--- src/rtl/usb3_pipe_pkg.sv ---
// rtl/usb3_pipe_pkg.sv - shared constants and state encoding for the PIPE power controller
package usb3_pipe_pkg;

    localparam logic [1:0] P0 = 2'd0;
    localparam logic [1:0] P1 = 2'd1;
    localparam logic [1:0] P2 = 2'd2;
    localparam logic [1:0] P3 = 2'd3;

    localparam logic [2:0] RXSTAT_RX_PRESENT = 3'b011;

    typedef enum logic [1:0] {
        IDLE       = 2'd0,
        PWR_WAIT   = 2'd1,
        RXDET_WAIT = 2'd2,
        POST       = 2'd3
    } pwr_fsm_e;

endpackage

--- src/rtl/usb3_pipe_pwr_ctrl.sv ---
// rtl/usb3_pipe_pwr_ctrl.sv - PIPE PowerDown and receiver-detect sequencer on the half-rate clock
module usb3_pipe_pwr_ctrl
    import usb3_pipe_pkg::*;
#(
    parameter int         TIMEOUT_CYCLES = 12500,
    parameter logic [1:0] RESET_PWR      = 2'd2
) (
    input  logic       phy_pipe_half_clk,
    input  logic       reset,
    input  logic       pwr_req,
    input  logic [1:0] pwr_target,
    input  logic       rxdet_req,
    input  logic       tx_elecidle_req,
    input  logic [1:0] phy_phy_status,
    input  logic [5:0] phy_rx_status,
    output logic [1:0] phy_power_down,
    output logic       phy_tx_detrx_lpbk,
    output logic       phy_tx_elecidle,
    output logic [1:0] pwr_state,
    output logic       pwr_ack,
    output logic       rxdet_done,
    output logic       rxdet_present,
    output logic       busy,
    output logic       timeout_err
);

    localparam int              TW         = $clog2(TIMEOUT_CYCLES + 1);
    localparam logic [TW-1:0]   TIMER_LAST = TW'(TIMEOUT_CYCLES - 1);
    localparam logic [TW-1:0]   TIMER_MAX  = TW'(TIMEOUT_CYCLES);

    pwr_fsm_e      state;
    logic [TW-1:0] timer;
    logic          stat_hit;
    logic [2:0]    stat_code;

    // PhyStatus arrives in two half-rate slots; slot 0 is older and takes precedence
    always_comb begin
        stat_hit  = |phy_phy_status;
        stat_code = phy_phy_status[0] ? phy_rx_status[2:0] : phy_rx_status[5:3];
    end

    assign busy = (state != IDLE);

    // Request sequencing, PHY control outputs and completion pulses
    always_ff @(posedge phy_pipe_half_clk) begin
        if (reset) begin
            state             <= IDLE;
            timer             <= '0;
            phy_power_down    <= RESET_PWR;
            pwr_state         <= RESET_PWR;
            phy_tx_detrx_lpbk <= 1'b0;
            phy_tx_elecidle   <= 1'b1;
            pwr_ack           <= 1'b0;
            rxdet_done        <= 1'b0;
            rxdet_present     <= 1'b0;
            timeout_err       <= 1'b0;
        end else begin
            pwr_ack         <= 1'b0;
            rxdet_done      <= 1'b0;
            timeout_err     <= 1'b0;
            phy_tx_elecidle <= (pwr_state == P0 && state == IDLE) ? tx_elecidle_req : 1'b1;

            case (state)
                IDLE: begin
                    if (pwr_req) begin
                        if (pwr_target == pwr_state) begin
                            pwr_ack <= 1'b1;
                        end else begin
                            phy_power_down <= pwr_target;
                            timer          <= '0;
                            state          <= PWR_WAIT;
                        end
                    end else if (rxdet_req) begin
                        if (pwr_state == P2) begin
                            phy_tx_detrx_lpbk <= 1'b1;
                            timer             <= '0;
                            state             <= RXDET_WAIT;
                        end else begin
                            rxdet_done    <= 1'b1;
                            rxdet_present <= 1'b0;
                        end
                    end
                end

                PWR_WAIT: begin
                    if (stat_hit) begin
                        pwr_state <= phy_power_down;
                        pwr_ack   <= 1'b1;
                        timer     <= '0;
                        state     <= POST;
                    end else if (timer == TIMER_LAST) begin
                        timeout_err    <= 1'b1;
                        phy_power_down <= pwr_state;
                        timer          <= '0;
                        state          <= POST;
                    end else if (timer != TIMER_MAX) begin
                        timer <= timer + TW'(1);
                    end
                end

                RXDET_WAIT: begin
                    if (stat_hit) begin
                        phy_tx_detrx_lpbk <= 1'b0;
                        rxdet_present     <= (stat_code == RXSTAT_RX_PRESENT);
                        rxdet_done        <= 1'b1;
                        timer             <= '0;
                        state             <= POST;
                    end else if (timer == TIMER_LAST) begin
                        phy_tx_detrx_lpbk <= 1'b0;
                        rxdet_present     <= 1'b0;
                        rxdet_done        <= 1'b1;
                        timeout_err       <= 1'b1;
                        timer             <= '0;
                        state             <= POST;
                    end else if (timer != TIMER_MAX) begin
                        timer <= timer + TW'(1);
                    end
                end

                POST: begin
                    timer <= '0;
                    state <= IDLE;
                end

                default: begin
                    timer <= '0;
                    state <= IDLE;
                end
            endcase
        end
    end

endmodule

--- config.mk ---
export PLATFORM = asap7
export DESIGN_NAME = usb3_pipe_pwr_ctrl
export DESIGN_NICKNAME = d
export VERILOG_FILES = /design/src/rtl/usb3_pipe_pkg.sv /design/src/rtl/usb3_pipe_pwr_ctrl.sv
export SDC_FILE = /design/constraint.sdc
export NUM_CORES = 1
export LEC_CHECK = 0
export BUFFER_PORTS_ARGS = -buffer_cell BUFx4_ASAP7_75t_R
export CAP_MARGIN = 10
export CORE_MARGIN = 1
export CORE_UTILIZATION = 35
export CORNER = TC
export CTS_CLUSTER_DIAMETER = 40
export CTS_CLUSTER_SIZE = 14
export DETAILED_ROUTE_END_ITERATION = 7
export GPL_TIMING_DRIVEN = 1
export MAX_ROUTING_LAYER = M5
export PLACE_DENSITY_LB_ADDON = 0.3
export SETUP_SLACK_MARGIN = 2.0
export SLEW_MARGIN = 20
export SYNTH_ARGS = -nofsm -noshare
export SYNTH_HDL_FRONTEND = slang
export SYNTH_SLANG_ARGS = --single-unit
export TNS_END_PERCENT = 50
--- constraint.sdc ---
# times in ps, capacitances in fF
create_clock -name phy_pipe_half_clk -period 390 [get_ports phy_pipe_half_clk]
set_clock_uncertainty 20 [all_clocks]
set_input_delay 0 -clock phy_pipe_half_clk [delete_from_list [all_inputs] [get_ports phy_pipe_half_clk]]
set_output_delay 0 -clock phy_pipe_half_clk [all_outputs]
set_load 1 [all_outputs]
--- asap7_excerpts/config.mk ---
# Some lines of asap7/config.mk
# The design's config.mk overrides what is set with ?=.
export DONT_USE_CELLS          = *x1p*_ASAP7* *xp*_ASAP7*
export DONT_USE_CELLS          += SDF* ICG*
export MIN_ROUTING_LAYER       ?= M2
export MIN_CLK_ROUTING_LAYER   ?= M4
export MAX_ROUTING_LAYER       ?= M7
--- asap7_excerpts/tech.lef ---
# Some lines of asap7/lef/asap7_tech_1x_201209.lef
LAYER M2
  TYPE ROUTING ;
  DIRECTION HORIZONTAL ;
  WIDTH 0.018 ;
  PITCH 0.045 0.036 ;
END M2
LAYER M3
  TYPE ROUTING ;
  DIRECTION VERTICAL ;
  PITCH 0.036 ;
  WIDTH 0.018 ;
END M3
LAYER M4
  TYPE ROUTING ;
  DIRECTION HORIZONTAL ;
  PITCH 0.048 ;
  WIDTH 0.024 ;
END M4
LAYER M5
  TYPE ROUTING ;
  DIRECTION VERTICAL ;
  PITCH 0.048 ;
  WIDTH 0.024 ;
END M5
LAYER M6
  TYPE ROUTING ;
  DIRECTION HORIZONTAL ;
  PITCH 0.064 ;
  WIDTH 0.032 ;
END M6
LAYER M7
  TYPE ROUTING ;
  DIRECTION VERTICAL ;
  PITCH 0.064 ;
  WIDTH 0.032 ;
  TYPE ROUTING ;
  DIRECTION VERTICAL ;
END M7
# Some lines of asap7/lef/asap7sc7p5t_28_R_1x_220121a.lef
SITE asap7sc7p5t
  CLASS CORE ;
  SIZE 0.054 BY 0.270 ;
END asap7sc7p5t
--- asap7_excerpts/setRC.tcl ---
# Some lines of asap7/setRC.tcl
# kohm/um and fF/um, for estimates until the routed wires are extracted.
set_layer_rc -layer M2 -resistance 4.62311E-02 -capacitance 1.84542E-01
set_layer_rc -layer M3 -resistance 3.63251E-02 -capacitance 1.53955E-01
set_layer_rc -layer M4 -resistance 2.03083E-02 -capacitance 1.89434E-01
set_layer_rc -layer M5 -resistance 1.93005E-02 -capacitance 1.71593E-01
set_layer_rc -layer M6 -resistance 1.18619E-02 -capacitance 1.76146E-01
set_layer_rc -layer M7 -resistance 1.25311E-02 -capacitance 1.47030E-01
set_wire_rc -signal -resistance 3.23151E-02 -capacitance 1.73323E-01
set_wire_rc -clock -resistance 5.13971E-02 -capacitance 1.44549E-01
--- asap7_excerpts/cells.lib ---
/* Parts of the Liberty data used for synthesis and timing (excerpt, values as in the source).
   Cells: for some kinds of gate, the type with the most instances after synthesis. Some cells of
   the worst setup path after layout are included. Delay tables are given for some arcs of that
   path, cut to the rows and columns near its slews and loads. Where several tables fit an arc's
   edges, the slowest sets its delay; tables that set no delay on this path are left out. All files
   have the units and conditions of the first. Other cells, attributes and tables are omitted. */
/* asap7/lib/NLDM/asap7sc7p5t_AO_RVT_TT_nldm_211120.lib.gz */
library (asap7sc7p5t_AO_RVT_TT_nldm_211120) {
  delay_model : table_lookup;
  capacitive_load_unit (1,ff);
  leakage_power_unit : "1pW";
  time_unit : "1ps";
  voltage_unit : "1V";
  nom_temperature : 25;
  nom_voltage : 0.7;
  operating_conditions (PVT_0P7V_25C) {
    process : 1;
    temperature : 25;
    voltage : 0.7;
  }
  lu_table_template (delay_template_7x7_x1) {
    variable_1 : input_net_transition;
    variable_2 : total_output_net_capacitance;
  }
  cell (AO21x1_ASAP7_75t_R) {
    area : 0.08748;
    pin (Y) {
      direction : output;
      function : "(A1 * A2) + (B)";
      timing () {
        related_pin : "A1";
        timing_sense : positive_unate;
        timing_type : combinational;
        cell_rise (delay_template_7x7_x1) {
          index_1 ("10, 20, 40");
          index_2 ("1.44, 2.88, 5.76");
          values ( \
            "21.2481, 27.2445, 38.7606", \
            "23.3056, 29.3142, 40.8346", \
            "26.5691, 32.6803, 44.2963" \
          );
        }
      }
    }
    pin (A1) {
      direction : input;
      capacitance : 0.556025;
    }
    pin (A2) {
      direction : input;
      capacitance : 0.57002;
    }
    pin (B) {
      direction : input;
      capacitance : 0.570737;
    }
  }
}
/* asap7/lib/NLDM/asap7sc7p5t_INVBUF_RVT_TT_nldm_220122.lib.gz */
library (asap7sc7p5t_INVBUF_RVT_TT_nldm_211120) {
  cell (INVx1_ASAP7_75t_R) {
    area : 0.04374;
    leakage_power () {
      value : 51.1588;
    }
    pin (Y) {
      direction : output;
      function : "!A";
    }
    pin (A) {
      direction : input;
      capacitance : 0.619928;
    }
  }
}
/* asap7/lib/NLDM/asap7sc7p5t_OA_RVT_TT_nldm_211120.lib.gz */
library (asap7sc7p5t_OA_RVT_TT_nldm_211120) {
  lu_table_template (delay_template_7x7_x1) {
    variable_1 : input_net_transition;
    variable_2 : total_output_net_capacitance;
  }
  cell (OA211x2_ASAP7_75t_R) {
    area : 0.11664;
    pin (Y) {
      direction : output;
      function : "(A1 * B * C) + (A2 * B * C)";
      timing () {
        related_pin : "A1";
        timing_sense : positive_unate;
        timing_type : combinational;
        cell_rise (delay_template_7x7_x1) {
          index_1 ("5, 10, 20");
          index_2 ("1.44, 2.88, 5.76");
          values ( \
            "26.0492, 30.1948, 37.1163", \
            "27.4444, 31.5952, 38.5085", \
            "30.5091, 34.6449, 41.5378" \
          );
        }
      }
    }
    pin (A1) {
      direction : input;
      capacitance : 0.488092;
    }
    pin (A2) {
      direction : input;
      capacitance : 0.516908;
    }
    pin (B) {
      direction : input;
      capacitance : 0.393812;
    }
    pin (C) {
      direction : input;
      capacitance : 0.404454;
    }
  }
  cell (OA31x2_ASAP7_75t_R) {
    area : 0.2187;
    pin (Y) {
      direction : output;
      function : "(A1 * B1) + (A2 * B1) + (A3 * B1)";
      timing () {
        related_pin : "A1";
        timing_sense : positive_unate;
        timing_type : combinational;
        cell_rise (delay_template_7x7_x1) {
          index_1 ("80, 160");
          index_2 ("1.44, 2.88");
          values ( \
            "48.8589, 52.9174", \
            "63.0515, 67.3763" \
          );
        }
      }
    }
    pin (A1) {
      direction : input;
      capacitance : 0.881756;
    }
    pin (A2) {
      direction : input;
      capacitance : 0.886317;
    }
    pin (A3) {
      direction : input;
      capacitance : 1.06364;
    }
    pin (B1) {
      direction : input;
      capacitance : 0.5018;
    }
  }
}
/* asap7/lib/NLDM/asap7sc7p5t_SEQ_RVT_TT_nldm_220123.lib */
library (asap7sc7p5t_SEQ_RVT_TT_nldm_220123) {
  lu_table_template (delay_template_7x7) {
    variable_1 : input_net_transition;
    variable_2 : total_output_net_capacitance;
  }
  cell (DFFHQNx1_ASAP7_75t_R) {
    area : 0.2916;
    leakage_power () {
      value : 229.737;
    }
    pin (QN) {
      direction : output;
      function : "IQN";
      timing () {
        related_pin : "CLK";
        timing_sense : non_unate;
        timing_type : rising_edge;
        cell_fall (delay_template_7x7) {
          index_1 ("40, 80");
          index_2 ("1.44, 2.88, 5.76, 11.52");
          values ( \
            "61.2689, 69.5821, 82.014, 102.663", \
            "69.0054, 77.3232, 89.7627, 110.403" \
          );
        }
      }
    }
    pin (CLK) {
      direction : input;
      capacitance : 0.474736;
    }
    pin (D) {
      direction : input;
      capacitance : 0.558822;
    }
    ff (IQN,IQNN) {
      clocked_on : "CLK";
      next_state : "!D";
    }
  }
}
/* asap7/lib/NLDM/asap7sc7p5t_SIMPLE_RVT_TT_nldm_211120.lib.gz */
library (asap7sc7p5t_SIMPLE_RVT_TT_nldm_211120) {
  lu_table_template (delay_template_7x7_x1) {
    variable_1 : input_net_transition;
    variable_2 : total_output_net_capacitance;
  }
  cell (AND3x1_ASAP7_75t_R) {
    area : 0.08748;
    pin (Y) {
      direction : output;
      function : "(A * B * C)";
      timing () {
        related_pin : "B";
        timing_sense : positive_unate;
        timing_type : combinational;
        cell_rise (delay_template_7x7_x1) {
          index_1 ("10, 20, 40");
          index_2 ("2.88, 5.76, 11.52");
          values ( \
            "34.2918, 46.1185, 68.9829", \
            "36.5231, 48.3377, 71.2109", \
            "40.6426, 52.5282, 75.4107" \
          );
        }
      }
    }
    pin (A) {
      direction : input;
      capacitance : 0.589755;
    }
    pin (B) {
      direction : input;
      capacitance : 0.553015;
    }
    pin (C) {
      direction : input;
      capacitance : 0.55229;
    }
  }
  cell (AND4x1_ASAP7_75t_R) {
    area : 0.10206;
    leakage_power () {
      value : 92.1278;
    }
    pin (Y) {
      direction : output;
      function : "(A * B * C * D)";
    }
    pin (A) {
      direction : input;
      capacitance : 0.59462;
    }
    pin (B) {
      direction : input;
      capacitance : 0.552521;
    }
    pin (C) {
      direction : input;
      capacitance : 0.549304;
    }
    pin (D) {
      direction : input;
      capacitance : 0.567779;
    }
  }
  cell (OR3x1_ASAP7_75t_R) {
    area : 0.08748;
    leakage_power () {
      value : 98.7865;
    }
    pin (Y) {
      direction : output;
      function : "(A) + (B) + (C)";
    }
    pin (A) {
      direction : input;
      capacitance : 0.591509;
    }
    pin (B) {
      direction : input;
      capacitance : 0.553062;
    }
    pin (C) {
      direction : input;
      capacitance : 0.553348;
    }
  }
  cell (XOR2x2_ASAP7_75t_R) {
    area : 0.16038;
    pin (Y) {
      direction : output;
      function : "(A * !B) + (!A * B)";
      timing () {
        related_pin : "A";
        timing_sense : negative_unate;
        timing_type : combinational;
        when : "B";
        cell_rise (delay_template_7x7_x1) {
          index_1 ("40, 80");
          index_2 ("1.44, 2.88");
          values ( \
            "42.2355, 46.0374", \
            "49.7168, 53.4988" \
          );
        }
      }
    }
    pin (A) {
      direction : input;
      capacitance : 0.920837;
    }
    pin (B) {
      direction : input;
      capacitance : 0.972031;
    }
  }
}
=== Word level (Yosys, flattened, before mapping) ===
Index checks and enable logic that the tools add are counted.
W data, S select, Z words.

* Bits in registers: 26
* Bits in latches: 0
* Memory bits (writable): 0
* ROM bits: 0
* Output and inout port bits: 11
* Memories kept: 0

* $add $sub $neg: 1
* $mul: 0
* Div/mod/pow operators: 0
* $lt $le $gt $ge: 0
* Equality and inequality tests: 22
* Shifts and indexed selects: 0
* Muxes and demuxes: 42
* Bitwise logic cells: 2
* Reduce and logical (&&, ||, !) cells: 16

{| class="wikitable"
|+ Operators by type and width
! cell !! number
|-
| $mux W14 || 7
|-
| $pmux W14 S3 || 1
|-
| $mux W2 || 10
|-
| $mux W1 || 17
|-
| $reduce_and A5 Y1 || 3
|-
| $add A14 B1 Y14 const B || 1
|-
| $eq A14 B14 Y1 const B || 1
|-
| $ne A14 B14 Y1 const B || 1
|-
| $ne A2 B2 Y1 const B || 7
|-
| $ne A3 B3 Y1 const B || 3
|-
| $pmux W1 S2 || 4
|-
| $reduce_and A4 Y1 || 2
|-
| $eq A2 B2 Y1 const B || 3
|-
| $pmux W2 S3 || 1
|-
| $reduce_bool A2 Y1 || 3
|-
| $reduce_or A2 Y1 || 3
|-
| $logic_not A2 Y1 || 2
|-
| $ne A4 B1 Y1 const B || 1
|-
| $pmux W2 S2 || 1
|-
| $reduce_or A4 Y1 || 1
|-
| $eq A3 B2 Y1 const B || 1
|-
| $mux W3 || 1
|-
| $ne A3 B1 Y1 const B || 1
|-
| $ne A3 B2 Y1 const B || 1
|-
| other kinds (6) || 7
|}

=== Depth between registers and ports, before layout ===
* Depth after elaboration: 5
* Gate-level depth with buffers: 6
* Depth with buffers taken out: 5

=== Worst setup path before layout ===
No wires, ideal clock.

* Path kind: register to register
* Start point: register pwr_state[1]
* End point: register timer[9]
* Library setup time: 20.2 ps
* Arrival time: 243.5 ps
* Setup slack: 106.3 ps
* Cell stages (with the launch flop): 7
* Path buffers: 1
* Clock period less this slack: 283.7 ps
* Path through: DFFHQNx1 -> XOR2x2 -> AO21x1 -> AND3x1 -> BUFx3 -> OA31x2 -> OA211x2

* Word-level cells in the longest chain between the ends: 3
* Elaborated cells between the ends (all ways): 5
* Those cells by class: eq/ne (4); reduce/logical (1)

{| class="wikitable"
|+ Ends and longest elaborated chain
! item !! line !! source
|-
| from (decl) || usb3_pipe_pwr_ctrl.sv:19 || <nowiki>output logic [1:0] pwr_state,</nowiki>
|-
| from (signal assigned) || usb3_pipe_pwr_ctrl.sv:87 || <nowiki>pwr_state <= phy_power_down;</nowiki>
|-
| $eq A2 B2 Y1, on equally long branches || usb3_pipe_pwr_ctrl.sv:66, usb3_pipe_pwr_ctrl.sv:74 ||
|-
| $ne A3 B3 Y1 (no line) / $ne A3 B2 Y1 (equally long branches) || -- ||
|-
| $reduce_and A4 Y1 (no line) * || -- ||
|-
| to (signal assigned) || usb3_pipe_pwr_ctrl.sv:97 || <nowiki>timer <= timer + TW'(1);</nowiki>
|-
| to (signal assigned) || usb3_pipe_pwr_ctrl.sv:116 || <nowiki>timer <= timer + TW'(1);</nowiki>
|-
| to (decl) || usb3_pipe_pwr_ctrl.sv:32 || <nowiki>logic [TW-1:0] timer;</nowiki>
|}

Mark *: on every way between the ends. The rest lies on a longest branch, timed or not.
A chain may end at the register's enable or synchronous reset.

=== Worst setup path after layout ===
Same ends and word-level chain as after synthesis.

=== The excerpt's cells in the synthesized netlist ===
{| class="wikitable"
|+ Cells by type
! cell !! number !! area of all instances (µm²)
|-
| INVx1 || 30 || 1.312
|-
| DFFHQNx1 || 26 || 7.582
|-
| AND4x1 || 14 || 1.429
|-
| OR3x1 || 12 || 1.050
|-
| OA211x2 || 10 || 1.166
|-
| AND3x1 || 7 || 0.612
|-
| AO21x1 || 7 || 0.612
|-
| OA31x2 || 3 || 0.656
|-
| XOR2x2 || 2 || 0.321
|-
| other types (25) || 88 || 10.031
|-
| all cells || 199 || 24.771
|}

=== Cell delays on the worst setup path of the routed design ===
With extracted wires. A load is pins plus wire; the timer also models wire resistance, so a delay can differ from the table's value at that load.

* Path kind: register to register
* Clock arrival at the launching flip-flop: 52.0 ps

{| class="wikitable"
|+ Arcs
! cell !! arc !! edges !! input wire delay (ps) !! slew at the input (ps) !! fanout !! load (fF) !! cell delay (ps)
|-
| DFFHQNx1 || CLK -> QN || rise -> fall || 0.0 || 45.7 || 6 || 5.25 || 80.8
|-
| XOR2x2 || A -> Y || fall -> rise || 0.2 || 51.9 || 3 || 2.39 || 46.9
|-
| AO21x1 || A1 -> Y || rise -> rise || 0.2 || 17.5 || 2 || 1.76 || 24.1
|-
| AND3x1 || B -> Y || rise -> rise || 0.1 || 20.0 || 10 || 9.98 || 64.3
|-
| OA31x2 || A1 -> Y || rise -> rise || 0.8 || 96.4 || 1 || 0.67 || 49.6
|-
| OA211x2 || A1 -> Y || rise -> rise || 0.1 || 12.0 || 1 || 0.64 || 25.8
|}

* Arrival time: 344.8 ps
* Data required time: 409.4 ps
* Setup slack: 64.6 ps

==> results by stage <==
GRT:
- The largest net degree at the start of global routing is 22.
- The first global-routing pass estimated between 700 and 800 um of wire.
- The remaining global-route overflow is 0.
- The via count of the first global-routing pass was 1748.
- For this run, the total global-route usage over all layers was measured as 7.02%.

Clock network:
- The number of buffers created by CTS is 3.
- For the worst-skew pair, the clock arrives at the later sink with an insertion delay of 52 ps.
- TritonCTS built the clock tree.
- The clock passes through at most 2 buffers.
- The number of clock sinks is 26.
- The quantity of gates resized following cts is 0.
- The clock input transition at the sequential cells of the worst setup and hold paths is about 46 ps.
- The deepest level of the CTS H-tree is 1.
- The tree is rooted in a BUFx2_ASAP7_75t_R.

Synthesis:
- The netlist uses 34 different library cells.
- The register area share after synthesis is 30.6%.
- In this run the mean area of a mapped cell was 0.124 um^2.
- The biggest area contributor in the post-synthesis netlist is DFFHQNx1_ASAP7_75t_R.
- By area the synthesized netlist is led by DFFHQNx1_ASAP7_75t_R, AND4x1_ASAP7_75t_R, INVx1_ASAP7_75t_R, AO31x2_ASAP7_75t_R, OA211x2_ASAP7_75t_R.
- The primary flip-flop cell chosen by synthesis mapping is DFFHQNx1_ASAP7_75t_R.
- The synthesized netlist cell count is a little under 200.
- Synthesis inferred 26 register bits.
- The post-synthesis instance area is between 20 and 25 um^2.
- The synthesized design devotes to its leading area cell type 30.6% of total area.
- For this run, the number of Yosys warnings is 1.
- The post-synth net total is 214.
- The post-synthesis async set-or-reset flop share is 0%.

Detailed routing:
- The total number of vias is between 1500 and 2000.
- The first detailed-routing pass took 2 iterations.
- In the final routing, the length of wire on M2 measures between 150 and 200 um.
- Dividing the detail-routed wire length by the instance count gives 1.56 um.
- Detailed routing placed a total of approximately 33 um of wire on M4.
- The highest layer touched by signal routing is M5.
- The total length of routed M3 wires is around 230 um.
- In the routed design, unresolved DRC markers number 0.
- The wire length after detailed routing is ~480 um.
- The detailed router's first-iteration violation count is 50.
- Once detail routing completed, the nets flagged for antenna violations numbered 0.
- The detail-routed via count per cell is between 6 and 7.

Power:
- The share of total power dissipated in combinational logic is 37.4%.
- The internal power consumption is ~140 uW.
- The leakage power of the design is 26.8 nW.
- The power density over the cells is slightly below 7000 nW/um^2.
- The share of total power dissipated in sequential elements is 44.8%.
- The switching share of power is about a third.
- The share of total power dissipated in the clock network is between 10% and 20%.
- The worst IR drop on VDD is between 0.0015 and 0.002 V.
- The analysis attributes to net switching a power of around 70 uW.

Critical path:
- The critical path is of the reg -> reg type.
- The required time at the worst-slack endpoint is about 410 ps.
- The biggest cell delay along the critical path is approximately 81 ps.
- The startpoint kind of the worst setup timing path is a register.
- Along the worst path, the maximum fanout reaches 10.
- For this design, the slowest cell found on the critical path is DFFHQNx1_ASAP7_75t_R.
- Walking the worst path, the cells encountered are XOR2x2, AO21x1, AND3x1, OA31x2, OA211x2.
- The critical path data arrival time is 345 ps.
- In this design, the largest share of critical-path delay is due to compound AO/OA/AOI/OAI gates.
- The endpoint class of the critical path is a register.
- Together, buffers and inverters on the worst path number 0.

Placement:
- Prior to clock tree synthesis, the placed netlist has a worst setup slack of approximately 72 ps.
- The half-perimeter wire length of the detailed placement result is about 340 um.
- Buffers placed on the I/O ports in this run total 25.
- The final weighted congestion in routability-driven placement is approximately 0.55.

Die:
- Measured along the y axis, the die boundary spans roughly 10 um.
- The core area is ~68 um^2.
- The total die area is around 110 um^2.
- The number of I/O pins is 26.
- Once the floorplan was initialized, standard cells occupied 36.5% of the core.
- The site row count is 30.
- The floorplan step set the die width to 10.4 um.

Timing:
- The final worst setup slack is roughly 65 ps.
- The final number of max-transition violations is 0.
- The shortest clock period the worst path allows after layout is 325 ps.
- Setup repair after global routing left no endpoint under its margin.
- Setup violations remaining at the end of the flow were counted as 0.
- The worst hold slack is 8.13 ps.
- The worst relative slew slack is 51.4%.
- For this run, the top clock speed supported by timing is 3.07 GHz.
- The actual slew at the worst max-slew pin is about 160 ps.
- The worst path uses between 80% and 90% of the clock period.
- Adding up every negative setup slack in the final design gives 0 ps.
- The number of hold violations in the final report was 0.

Run status:
- The run finished with clean final reports.

Min path:
- The tightest min-delay check is of the in -> reg type.

Finish:
- The number of antenna diodes in the final layout is 0.
- In the layout the commonest cells are INVx1_ASAP7_75t_R, BUFx2_ASAP7_75t_R, DFFHQNx1_ASAP7_75t_R.
- The leading cell type in the layout, fill and taps excluded is INVx1_ASAP7_75t_R.
- The layout overhead on the synthesized area is 23.8%.
- In the final layout, the share of cells above drive strength 1 is 43.3%.
- The filler cells instantiated in the layout total between 300 and 400.
- The final layout net count is around 260.

Flow run:
- Max-cap violations in this run came to 0.
## synthesized netlist by cell type, types with 2 or more instances
cell                  count
AO31x2_ASAP7_75t_R        5
NOR2x1_ASAP7_75t_R        8
BUFx2_ASAP7_75t_R         3
OA31x2_ASAP7_75t_R        3
OA21x2_ASAP7_75t_R        7
AND2x2_ASAP7_75t_R        5
AOI211x1_ASAP7_75t_R      2
AO32x1_ASAP7_75t_R        4
DFFHQNx1_ASAP7_75t_R     26
INVx1_ASAP7_75t_R        30
AND5x1_ASAP7_75t_R        3
XNOR2x2_ASAP7_75t_R       3
OR5x1_ASAP7_75t_R         2
AND3x1_ASAP7_75t_R        7
NOR3x1_ASAP7_75t_R        2
BUFx3_ASAP7_75t_R         4
OR3x1_ASAP7_75t_R        12
NOR2x2_ASAP7_75t_R        2
OR2x2_ASAP7_75t_R         7
NAND2x1_ASAP7_75t_R       9
INVx2_ASAP7_75t_R         3
AND4x1_ASAP7_75t_R       14
OAI21x1_ASAP7_75t_R       8
XOR2x2_ASAP7_75t_R        2
OR4x1_ASAP7_75t_R         4
AO21x1_ASAP7_75t_R        7
OA211x2_ASAP7_75t_R      10
## cell families after synthesis
family                    synth area share (%)
DFF                                       30.6
buffers and inverters                     8.89
xor gates and xnor gates                  3.24
AOI/OAI and AO/OA                         25.0
and+or+nand+nor                           32.3
## routing by layer
metal  global-route usage [%]  vias up
M5                       2.31        0
M6                          -        0
M3                       9.86      100
M7                          -        -
M1                          -      806
M4                       1.40       22
M2                       12.9     1047
## cell type report
class / count / area (um^2) / area share (%)
well taps: 60 / 1.75 / 5.70
flip-flops and latches: 26 / 7.58 / 24.7
inverters: 33 / 1.49 / 4.85
repair buffers: 52 / 4.53 / 14.8
multi-input cells: 132 / 15.0 / 48.9
clock buffers: 4 / 0.335 / 1.09
## worst reg2reg max path: cells and delay by family (launching register included)
kind	cells	stage delay (ps)
xor+xnor	1	47
compound gates	3	100
simple gates	1	64
flops	1	81
## per-stage QoR
step / power (mW) / std cells / util, % / area, um^2
after floorplan: 0.153 / 199 / - / 24.8
after global placement: 0.168 / 277 / 42.0 / 28.4
after detailed placement: 0.168 / 277 / 42.0 / 28.4
after CTS: 0.208 / 307 / 45.2 / 30.7
after global routing: 0.214 / 307 / 45.2 / 30.7
final: 0.207 / 307 / 45.2 / 30.7
## power by group through the flow
stage	Combinational, mW	Clock [mW]	Sequential, mW
after CTS	0.0774	0.0380	0.0928
after floorplan	0.0586	0	0.0942
final	0.0774	0.0370	0.0928
after global placement	0.0715	0	0.0965
after detailed placement	0.0717	0	0.0966
after global routing	0.0808	0.0401	0.0932
## path summary, 6_finish.rpt
path | from | end | slack [ps] | depth (start not counted)
worst min-delay path | pwr_req | state[1] | 8 | 5
worst max register to register | pwr_state[1] | timer[9] | 65 | 5
worst min register to register | phy_power_down[1] | pwr_state[1] | 52 | 2
worst max-delay path | pwr_state[1] | timer[9] | 65 | 5
## state kept, by name (all words and copies together), names as in the netlist
name / count
timer: 14
phy_power_down: 2
pwr_state: 2
state: 2
phy_tx_detrx_lpbk: 1
phy_tx_elecidle: 1
pwr_ack: 1
rxdet_done: 1
rxdet_present: 1
timeout_err: 1
## what timing repair did
action | 4_1_cts | 5_1_grt
setup buffers | 0 | 0
hold endpoints to repair | 11 | 0
hold buffers | 26 | 0
Note: power is estimated with default switching activity, not from simulation.
